--- config.mk ---
export PLATFORM = asap7
export DESIGN_NAME = priority_encoder
export DESIGN_NICKNAME = d
export VERILOG_FILES = /design/src/rtl/priority_encoder.sv
export SDC_FILE = /design/constraint.sdc
export NUM_CORES = 1
export LEC_CHECK = 0
export ABC_AREA = 1
export ABC_CLOCK_PERIOD_IN_PS = 90
export CORE_AREA = 1 1 5.1 5.3
export CORNER = BC
export CTS_CLUSTER_SIZE = 16
export DETAILED_ROUTE_END_ITERATION = 7
export DIE_AREA = 0 0 6.1 6.3
export DONT_BUFFER_PORTS = 1
export GPL_ROUTABILITY_DRIVEN = 0
export PLACE_DENSITY = 0.45
export RECOVER_POWER = 100
export SLEW_MARGIN = 20
export SYNTH_ARGS = -nofsm -noshare
export SYNTH_HDL_FRONTEND = slang
export SYNTH_SLANG_ARGS = --single-unit
export TNS_END_PERCENT = 1
--- constraint.sdc ---
# times in ps, capacitances in fF
create_clock -name clk -period 90 [get_ports clk]
set_input_delay 13.5 -clock clk [delete_from_list [all_inputs] [get_ports clk]]
set_output_delay 13.5 -clock clk [all_outputs]
set_load 2 [all_outputs]
--- src/rtl/priority_encoder.sv ---
// Registered highest-bit-wins priority encoder: index and valid flag of the MSB set in `in`.
// Define PRIORITY_ENCODER_ONEHOT_EN to add the registered one-hot `onehot` output.
module priority_encoder #(
  parameter int WIDTH = 8,
  parameter int OUT_W = $clog2(WIDTH)
) (
  input  logic             clk,
  input  logic             rst,
  input  logic             en,
  input  logic [WIDTH-1:0] in,
  output logic [OUT_W-1:0] out,
  output logic             valid
`ifdef PRIORITY_ENCODER_ONEHOT_EN
  ,
  output logic [WIDTH-1:0] onehot
`endif
);

  logic [OUT_W-1:0] idx;
  logic             any;
  logic [OUT_W-1:0] out_d, out_q;
  logic             valid_d, valid_q;

  // Ascending scan: the last set bit seen is the most significant one.
  always_comb begin
    idx = '0;
    any = 1'b0;
    for (int i = 0; i < WIDTH; i++) begin
      if (in[i]) begin
        idx = OUT_W'(i);
        any = 1'b1;
      end
    end
  end

  always_comb begin
    out_d   = out_q;
    valid_d = valid_q;
    if (en) begin
      out_d   = any ? idx : '0;
      valid_d = any;
    end
  end

  always_ff @(posedge clk or posedge rst) begin
    if (rst) begin
      out_q   <= '0;
      valid_q <= 1'b0;
    end else begin
      out_q   <= out_d;
      valid_q <= valid_d;
    end
  end

  assign out   = out_q;
  assign valid = valid_q;

`ifdef PRIORITY_ENCODER_ONEHOT_EN
  logic [WIDTH-1:0] onehot_d, onehot_q;

  always_comb begin
    onehot_d = onehot_q;
    if (en) onehot_d = any ? (WIDTH'(1) << idx) : '0;
  end

  always_ff @(posedge clk or posedge rst) begin
    if (rst) onehot_q <= '0;
    else     onehot_q <= onehot_d;
  end

  assign onehot = onehot_q;
`endif

endmodule

==> out/metrics.yaml, run 1 <==
power.leakage_nw: 2.63
p_clk_share_pct: 38.1
wire_per_inst_um: 0.913
cp-start-kind: "flip-flop"
rsz0062_at_grt: "yes"
vias: 298
grt-ovfl-total: 0
worst_slack_ps: -10.8
clk_path_buf_depth: 2
wirelength_um: 73
crit_fanout: 2
vdd_drop_max_v: 0.00622
fin_crit_ps: 101
cpLargestDelayFamily: "flip-flops"
start_util_pct: 23.0
cp.arrival_ps: 87
grt_max_degree: 5
instances_no_fill: 80
r2r_start: "out[0]$_DFFE_PP0P_"
grt_usage_pct: 2.79
cp-end-kind: "primary output"
p_switching_w: 0.0000495
dieArea_um2: 38.4
powerDensity_nw_per_um2: 30100
drtIter0Drc: 9
worstPathCellList: "INVx1, BUFx3"
setup_violations: 5
r2r_setup_slack_ps: -3
hold_path_class: "input pin to flip-flop"
hp-start: "in[3]"
ant_nets: 0
area_growth_pct: 56.4
grt_first_pass_wirelength_um: 133
p_sw_share_pct: 27.8
cts_tree: "done"
timing.fmax_mhz: 9920
status: "finished with violations"
die_h_um: 6.30
yosysWarningCount: 1
fin_setup_tns_ps: -35.3
core_area_um2: 16.4
final_nets: 63
insertion_delay_ps: 25
violations: "setup timing"
power_frac_seq_pct: 37.4
io_pins: 15
ys_seq_area_share_pct: 40.2
antenna_cells: 0
cts_root_buf: "BUFx2"
via_per_inst: 3.73
comb_power_share_pct: 24.5
pre_cts_slack_ps: 9.03
slew_viol_final: 0
final_layout_size_suffix_gt1_share_pct: 36.0
rows: 15
slowest_delay_ps: 37
relSlewSlack_pct: 92.2
cts_num_sinks: 4
slowest_stage: "DFFASRHQNx1"
synth.ff_latch_count: 4
cts_made_buffers: 3
drc: 0
dp.cells: 66
worst_slew_pin_slew_ps: 25.0
worst-path-buf-inv: 2
maxCapViolations: 0
syn_area_um2: 3.78
hold_viol: 0
crit_path_start: "out[0]$_DFFE_PP0P_"
die_w_um: 6.10
path_clk_slew_ps: 7
p_int_w: 0.000128
period_share_pct: 112
grt_pass1_vias: 343
synth_cell_type_count: 12
h-tree-depth: 1
drt_pass1_iterations: 2
dpl.hpwl_um: 65.7
portBuffers: 0
finalClockSkew_ps: 0
required_ps: 77
synthCells: 32
criticalPathCategory: "flip-flop to primary output"
avgSynthCellArea_um2: 0.118
## placed cells by master (no fill, tap or decap), drive strengths merged
| cell | netlist | layout |
|---|---|---|
| DFFASRHQN | 4 | 4 |
| TIEHI | 1 | 4 |
| AOI21 | 2 | 2 |
| OAI21 | 3 | 3 |
| AND3 | 2 | 2 |
| AOI22 | 2 | 2 |
| NAND2 | 1 | 1 |
| AND2 | 1 | 1 |
| BUF | 0 | 15 |
| INV | 10 | 10 |
| NOR2 | 5 | 5 |
| AO21 | 1 | 1 |
## layout make-up
cell class              count  area [um^2]
clock buffers               3        0.219
flip-flops and latches      4         1.52
fillers                    89         10.5
inverters                  10        0.467
well taps                  30        0.875
repair buffers             12        0.904
tie cells                   4        0.175
multi-input cells          17         1.75
## power by group through the flow
stage | registers (W) | clock network, W | logic [W]
global route | 0.0000668 | 0.0000722 | 0.0000462
global placement | 0.0000673 | 0 | 0.0000292
floorplan | 0.0000669 | 0 | 0.0000251
detailed placement | 0.0000674 | 0 | 0.0000295
CTS | 0.0000667 | 0.0000683 | 0.0000433
finish | 0.0000666 | 0.0000677 | 0.0000436
## what timing repair did
action                     4_1_cts  5_1_grt
hold endpoints to repair         8        4
hold buffers                     9        1
setup buffers                    1        0
gates resized for setup          0        0
setup endpoints to repair        4        5
gates cloned                     0        0
## state kept, by name, indices dropped and copies added (netlist names)
signal,cells
out,3
valid,1
## stage by stage
step	hold slack (ps)	area [um^2]	utilization (%)	total power [W]
3_5_place_dp	9.63	4.87	29.7	0.0000968
4_1_cts	0.0874	5.83	35.6	0.000178
6_report	2.61	5.90	36.0	0.000178
2_1_floorplan	8.76	3.91	-	0.0000920
3_3_place_gp	9.25	4.87	29.7	0.0000965
5_1_grt	2.76	5.90	36.0	0.000185
## Yosys cell counts
| cell type | instances | share of area, % |
|---|---|---|
| OAI21x1 | 3 | 9.3 |
| TIEHIx1 | 1 | 1.2 |
| AOI21x1 | 2 | 6.2 |
| AOI22x1 | 2 | 7.7 |
| NAND2x1 | 1 | 2.3 |
| NOR2x1 | 5 | 12 |
| AO21x1 | 1 | 2.3 |
| AND3x1 | 2 | 4.6 |
| DFFASRHQNx1 | 4 | 40 |
| AND2x2 | 1 | 2.3 |
| INVx1 | 8 | 9.3 |
| INVx2 | 2 | 3.1 |
## cell families after synthesis
logic type / Yosys count / share of synthesized area (%)
flip-flops: 4 / 40.2
other: 1 / 1.16
buffers and inverters: 10 / 12.4
AND/OR/NAND/NOR: 9 / 20.8
AO/OA/AOI/OAI: 8 / 25.5
## metal layers
metal / wire length, um / vias up / global-route usage [%]
M1: - / 129 / -
M2: 27 / 143 / 5.56
M3: 26 / 19 / 4.07
M4: 12 / 7 / 2.06
M5: 6 / 0 / 2.50
M6: 0 / 0 / 0
M7: 0 / - / 0
## path summary, 6_finish.rpt
path	to	depth (start not counted)
max reg2reg	out[0]$_DFFE_PP0P_	4
min reg2reg	valid$_DFFE_PP0P_	1
min in group asynchronous	out[1]$_DFFE_PP0P_	4
max in group asynchronous	out[2]$_DFFE_PP0P_	4
min	out[1]$_DFFE_PP0P_	3
max	out[0]	2
## worst register-to-register path: stages, from the launching register on
cell         delay [ps]
DFFASRHQNx1          37
INVx1                10
BUFx3                14
NOR2x1                8
AOI21x1              10
(Power assumes the default switching activity.)
==> run 2: changes to the inputs <==
--- a/config.mk
+++ b/config.mk
@@ -7,14 +7,14 @@
 export LEC_CHECK = 0
 export ABC_AREA = 1
 export ABC_CLOCK_PERIOD_IN_PS = 90
+export BUFFER_PORTS_ARGS = -buffer_cell BUFx4_ASAP7_75t_R
 export CORE_AREA = 1 1 5.1 5.3
 export CORNER = BC
 export CTS_CLUSTER_SIZE = 16
 export DETAILED_ROUTE_END_ITERATION = 7
 export DIE_AREA = 0 0 6.1 6.3
-export DONT_BUFFER_PORTS = 1
 export GPL_ROUTABILITY_DRIVEN = 0
-export PLACE_DENSITY = 0.45
+export PLACE_DENSITY = 0.53
 export RECOVER_POWER = 100
 export SLEW_MARGIN = 20
 export SYNTH_ARGS = -nofsm -noshare
==> run 2 against run 1 <==
Net effect: the run still ends with setup timing unresolved; sequential power fell by 1%; largest cell class is now buffers; global-route usage rose by 0.14 points; via count rose by 3.4%; hold slack got worse by 0.99 ps; critical endpoint is now out[2]; critical path type unchanged; highest routed layer unchanged; register-to-register slack barely moved; routed wire length did not move; utilization rose by 6.1 points.
==> out/metrics.yaml, run 2 (same netlist as run 1, synthesis figures left out) <==
grt_first_pass_wirelength_um: 132  # was 133 um
drt_pass1_iterations: 2  # unchanged
cp.arrival_ps: 91  # was 87 ps
dpl.hpwl_um: 64.2  # was 65.7 um
final_common_cell: "BUFx4"  # was BUFx2
powerDensity_nw_per_um2: 28700  # was 30100 nW/um^2
criticalPathCategory: "flip-flop to primary output"  # unchanged
p_int_w: 0.000142  # was 0.000128 W
wirelength_um: 73  # unchanged
utilization_pct: 42.1  # was 36.0%
p_switching_w: 0.0000564  # was 0.0000495 W
required_ps: 77  # about the same
hold_viol: 0  # unchanged
grt_usage_pct: 2.93  # was 2.79%
die_w_um: 6.10  # unchanged
cp-start-kind: "flip-flop"  # unchanged
path_clk_slew_ps: 7  # about the same
rsz0062_at_grt: "yes"  # unchanged
h-tree-depth: 1  # unchanged
cts_root_buf: "BUFx2"  # unchanged
drtIter0Drc: 2  # was 9
slew_viol_final: 0  # unchanged
worstPathCellList: "INVx1, BUFx4f"  # was INVx1, BUFx3
period_share_pct: 116  # was 112%
worst_slew_pin_slew_ps: 23.6  # was 25.0 ps
timing.fmax_mhz: 9560  # was 9920 MHz
cts_tree: "done"  # unchanged
slowest_delay_ps: 41  # was 37 ps
rows: 15  # unchanged
insertion_delay_ps: 25  # about the same
largest_register_ffs: 3  # unchanged
relSlewSlack_pct: 92.6  # was 92.2%
comb_power_share_pct: 32.2  # was 24.5%
cp-end-kind: "primary output"  # unchanged
drc: 0  # unchanged
portBuffers: 14  # was 0
placed_area_um2: 6.30  # was 4.87 um^2
area_growth_pct: 83.0  # was 56.4%
via_per_inst: 3.54  # was 3.73
hold_path_class: "input pin to flip-flop"  # unchanged
maxCapViolations: 0  # unchanged
fin_crit_ps: 105  # was 101 ps
antenna_cells: 0  # unchanged
wire_per_inst_um: 0.839  # was 0.913 um
cpLargestDelayFamily: "flip-flops"  # unchanged
clk_path_buf_depth: 2  # unchanged
final_nets: 70  # was 63
vdd_drop_max_v: 0.00633  # was 0.00622 V
start_util_pct: 23.0  # unchanged
dieArea_um2: 38.4  # unchanged
crit_fanout: 2  # unchanged
worst-path-buf-inv: 2  # unchanged
violations: "setup timing"  # unchanged
p_sw_share_pct: 28.4  # was 27.8%
finalInstanceArea_um2: 6.91  # was 5.90 um^2
cts_num_sinks: 4  # unchanged
grt_max_degree: 6  # was 5
setup_violations: 5  # unchanged
slowest_stage: "DFFASRHQNx1"  # unchanged
final_cell_mix: "10 x BUFx4, 8 x INVx1, 5 x NOR2x1"  # was 13 x BUFx2, 8 x INVx1, 5 x NOR2x1, 4 x DFFASRHQNx1, 4 x TIEHIx1
cts_made_buffers: 3  # unchanged
grt_pass1_vias: 340  # was 343
worst_slack_ps: -14.6  # was -10.8 ps
die_h_um: 6.30  # unchanged
finalClockSkew_ps: 0  # unchanged
core_area_um2: 16.4  # unchanged
io_pins: 15  # unchanged
grt-ovfl-total: 0  # unchanged
power.leakage_nw: 3.68  # was 2.63 nW
ant_nets: 0  # unchanged
power_frac_seq_pct: 33.1  # was 37.4%
p_clk_share_pct: 34.6  # was 38.1%
final_layout_size_suffix_gt1_share_pct: 43.9  # was 36.0%
fillers: 104  # was 89
status: "finished with violations"  # unchanged
vias: 308  # was 298
==> run 2: worst paths after layout <==
kind / from / end / slack [ps] / cells after the start
max in group asynchronous: rst / out[1]$_DFFE_PP0P_ / 72 / 3
min: en / out[2]$_DFFE_PP0P_ / 2 / 2
min in group asynchronous: rst / out[2]$_DFFE_PP0P_ / 9 / 3
max: out[2]$_DFFE_PP0P_ / out[2] / -15 / 2
min reg2reg: out[2]$_DFFE_PP0P_ / out[2]$_DFFE_PP0P_ / 49 / 2
max reg2reg: out[0]$_DFFE_PP0P_ / out[0]$_DFFE_PP0P_ / -3 / 4
==> run 2: final cells by class <==
cell class,instances,area [um^2],area share (%)
timing repair buffer,19,1.91,27.6
multi-input combinational,17,1.75,25.3
sequential,4,1.52,21.9
inverter,10,0.467,6.75
clock buffer,3,0.219,3.16
tie,4,0.175,2.53
tap,30,0.875,12.7
==> run 2: metrics by stage <==
step,power (W),TNS (ps),cells,hold slack [ps],setup slack [ps]
after global routing,0.000206,-70.6,87,1.66,-19.0
after global placement,0.000123,0,80,28.4,3.34
final,0.000199,-56.3,87,1.62,-14.6
after detailed placement,0.000123,0,80,28.3,2.51
after floorplan,0.0000920,0,35,8.76,5.45
after CTS,0.000200,-56.6,87,1.54,-13.9
==> run 2: power groups by stage <==
stage | combinational (W) | sequential [W] | clock, W
floorplan | 0.0000251 | 0.0000669 | 0
CTS | 0.0000648 | 0.0000658 | 0.0000694
global placement | 0.0000556 | 0.0000671 | 0
finish | 0.0000641 | 0.0000658 | 0.0000688
detailed placement | 0.0000556 | 0.0000672 | 0
global route | 0.0000679 | 0.0000659 | 0.0000723
==> run 2: timing repair <==
action                     CTS  global route
cloned                       0             0
setup endpoints to repair    4             5
resized for setup            4             0
hold endpoints to repair     4             0
hold buffers                 1             0
setup buffers                3             0
==> run 2: layer usage <==
metal / wire length, um / global-route usage, %
M7: 0 / 0
M6: 0 / 0
M5: 4 / 2.39
M4: 14 / 2.98
M3: 29 / 4.23
M2: 25 / 5.36
==> run 3: changes to the inputs <==
--- a/config.mk
+++ b/config.mk
@@ -14,6 +14,7 @@
 export DETAILED_ROUTE_END_ITERATION = 7
 export DIE_AREA = 0 0 6.1 6.3
 export GPL_ROUTABILITY_DRIVEN = 0
+export MAX_ROUTING_LAYER = M5
 export PLACE_DENSITY = 0.53
 export RECOVER_POWER = 100
 export SLEW_MARGIN = 20
==> run 3 against run 2 <==
Net effect: the run still ends with setup timing unresolved; hold slack about the same; sequential share of layout area shrank 0.27 points; critical path depth stayed put; flip-flop and latch count unchanged; clock power is essentially flat; final cell count grew 1.1%; utilization is 0.53 points higher; largest cell class unchanged.
==> out/metrics.yaml, run 3 (same netlist as run 1, synthesis figures left out) <==
insertion_delay_ps: 25  # about the same
grt_first_pass_wirelength_um: 137  # was 132 um
grt-ovfl-total: 0  # unchanged
placed_area_um2: 6.30  # unchanged
h-tree-depth: 1  # unchanged
maxCapViolations: 0  # unchanged
fin_crit_ps: 104  # was 105 ps
criticalPathCategory: "flip-flop to primary output"  # unchanged
core_area_um2: 16.4  # unchanged
die_h_um: 6.30  # unchanged
worst_slew_pin_slew_ps: 23.7  # was 23.6 ps
powerDensity_nw_per_um2: 28700  # about the same
vdd_drop_max_v: 0.00595  # was 0.00633 V
required_ps: 77  # about the same
cts_root_buf: "BUFx2"  # unchanged
hold_path_class: "input pin to flip-flop"  # unchanged
grt_usage_pct: 4.16  # was 2.93%
period_share_pct: 116  # about the same
vias: 323  # was 308
cp-start-kind: "flip-flop"  # unchanged
via_per_inst: 3.67  # was 3.54
io_pins: 15  # unchanged
utilization_pct: 42.7  # was 42.1%
m4_length_um: 11  # was 14 um
final_layout_size_suffix_gt1_share_pct: 44.8  # was 43.9%
dpl.hpwl_um: 63.4  # was 64.2 um
clk_path_buf_depth: 2  # unchanged
grt_pass1_vias: 372  # was 340
cp-end-kind: "primary output"  # unchanged
drc: 0  # unchanged
finalClockSkew_ps: 0  # unchanged
cts_num_sinks: 4  # unchanged
relSlewSlack_pct: 92.6  # about the same
rows: 15  # unchanged
m2Wirelength_um: 26  # was 25 um
finalInstanceArea_um2: 7.00  # was 6.91 um^2
wl_m3_um: 28  # was 29 um
status: "finished with violations"  # unchanged
dieArea_um2: 38.4  # unchanged
drt_pass1_iterations: 2  # unchanged
final_nets: 71  # was 70
fillers: 93  # was 104
rsz0062_at_grt: "yes"  # unchanged
final_cell_mix: "10 x BUFx4, 8 x INVx1, 5 x NOR2x1, 5 x BUFx3"  # was 10 x BUFx4, 8 x INVx1, 5 x NOR2x1
antenna_cells: 0  # unchanged
holdWs_ps: 1.64  # was 1.62 ps
final_common_cell: "BUFx4"  # unchanged
slew_viol_final: 0  # unchanged
worst_slack_ps: -14.3  # was -14.6 ps
cp.arrival_ps: 91  # about the same
wire_per_inst_um: 0.830  # was 0.839 um
timing.fmax_mhz: 9590  # was 9560 MHz
grt_max_degree: 6  # unchanged
die_w_um: 6.10  # unchanged
start_util_pct: 23.0  # unchanged
wirelength_um: 73  # unchanged
violations: "setup timing"  # unchanged
setup_violations: 6  # was 5
power.leakage_nw: 3.75  # was 3.68 nW
drtIter0Drc: 3  # was 2
cts_tree: "done"  # unchanged
fin_setup_tns_ps: -57.9  # was -56.3 ps
largest_register_ffs: 3  # unchanged
area_growth_pct: 85.3  # was 83.0%
cts_made_buffers: 3  # unchanged
path_clk_slew_ps: 7  # about the same
portBuffers: 14  # unchanged
crit_fanout: 2  # unchanged
finalPower_w: 0.000201  # was 0.000199 W
ant_nets: 0  # unchanged
hold_viol: 0  # unchanged
==> run 3: changes by cell type in the layout (fill, tap and decap cells not counted), sizes merged <==
cell	before	now
BUF	22	23
==> run 3: final timing paths <==
kind / slack (ps) / startpoint / depth (start not counted) / end
min in group asynchronous: 8 / rst / 3 / out[1]$_DFFE_PP0P_
hold / removal: 2 / en / 2 / out[2]$_DFFE_PP0P_
setup reg to reg: -3 / out[0]$_DFFE_PP0P_ / 4 / out[0]$_DFFE_PP0P_
setup / recovery: -14 / out[2]$_DFFE_PP0P_ / 2 / out[2]
hold reg to reg: 50 / valid$_DFFE_PP0P_ / 2 / valid$_DFFE_PP0P_
max in group asynchronous: 72 / rst / 3 / out[0]$_DFFE_PP0P_
==> run 3: report_power, final <==
part / leakage, nW / switching [W] / internal [W]
Combinational: 3.12 / 0.0000297 / 0.0000363
Clock: 0.130 / 0.0000253 / 0.0000438
Sequential: 0.506 / 0.00000201 / 0.0000638
Total: 3.75 / 0.0000571 / 0.000144
==> run 3: critical path, cell delays in order, from the launching register on <==
cell,delay [ps]
DFFASRHQNx1,42
INVx1,10
BUFx4f,14
==> run 3: timing repair <==
| action | in CTS | in global routing |
|---|---|---|
| hold buffers | 1 | 0 |
| setup endpoints to repair | 4 | 5 |
| setup buffers | 3 | 1 |
| hold endpoints to repair | 4 | 0 |
| gates resized for setup | 4 | 0 |
==> run 3: layer usage <==
| metal | GRT usage [%] | up-vias | part of all wire (%) |
|---|---|---|---|
| M1 | - | 145 | - |
| M2 | 5.76 | 150 | 36 |
| M3 | 4.96 | 20 | 38 |
| M4 | 2.52 | 8 | 15 |
| M5 | 2.94 | 0 | 9.6 |
| M6 | - | 0 | 0 |
| M7 | - | - | 0 |
==> run 3: area by class of cell <==
| class | instances | area, um^2 | area share, % |
|---|---|---|---|
| Clock buffer | 3 | 0.219 | 3.13 |
| Sequential cell | 4 | 1.52 | 21.7 |
| Inverter | 10 | 0.467 | 6.67 |
| Tie cell | 4 | 0.175 | 2.50 |
| Multi-Input combinational cell | 17 | 1.75 | 25.0 |
| Timing Repair Buffer | 20 | 2.00 | 28.5 |
| Tap cell | 30 | 0.875 | 12.5 |
==> run 3: stage by stage <==
| step | std cells | setup slack (ps) |
|---|---|---|
| 3_3_place_gp | 80 | 2.41 |
| 4_1_cts | 87 | -14.3 |
| 6_report | 88 | -14.3 |
| 5_1_grt | 88 | -18.2 |
| 2_1_floorplan | 35 | 5.45 |
| 3_5_place_dp | 80 | 1.96 |
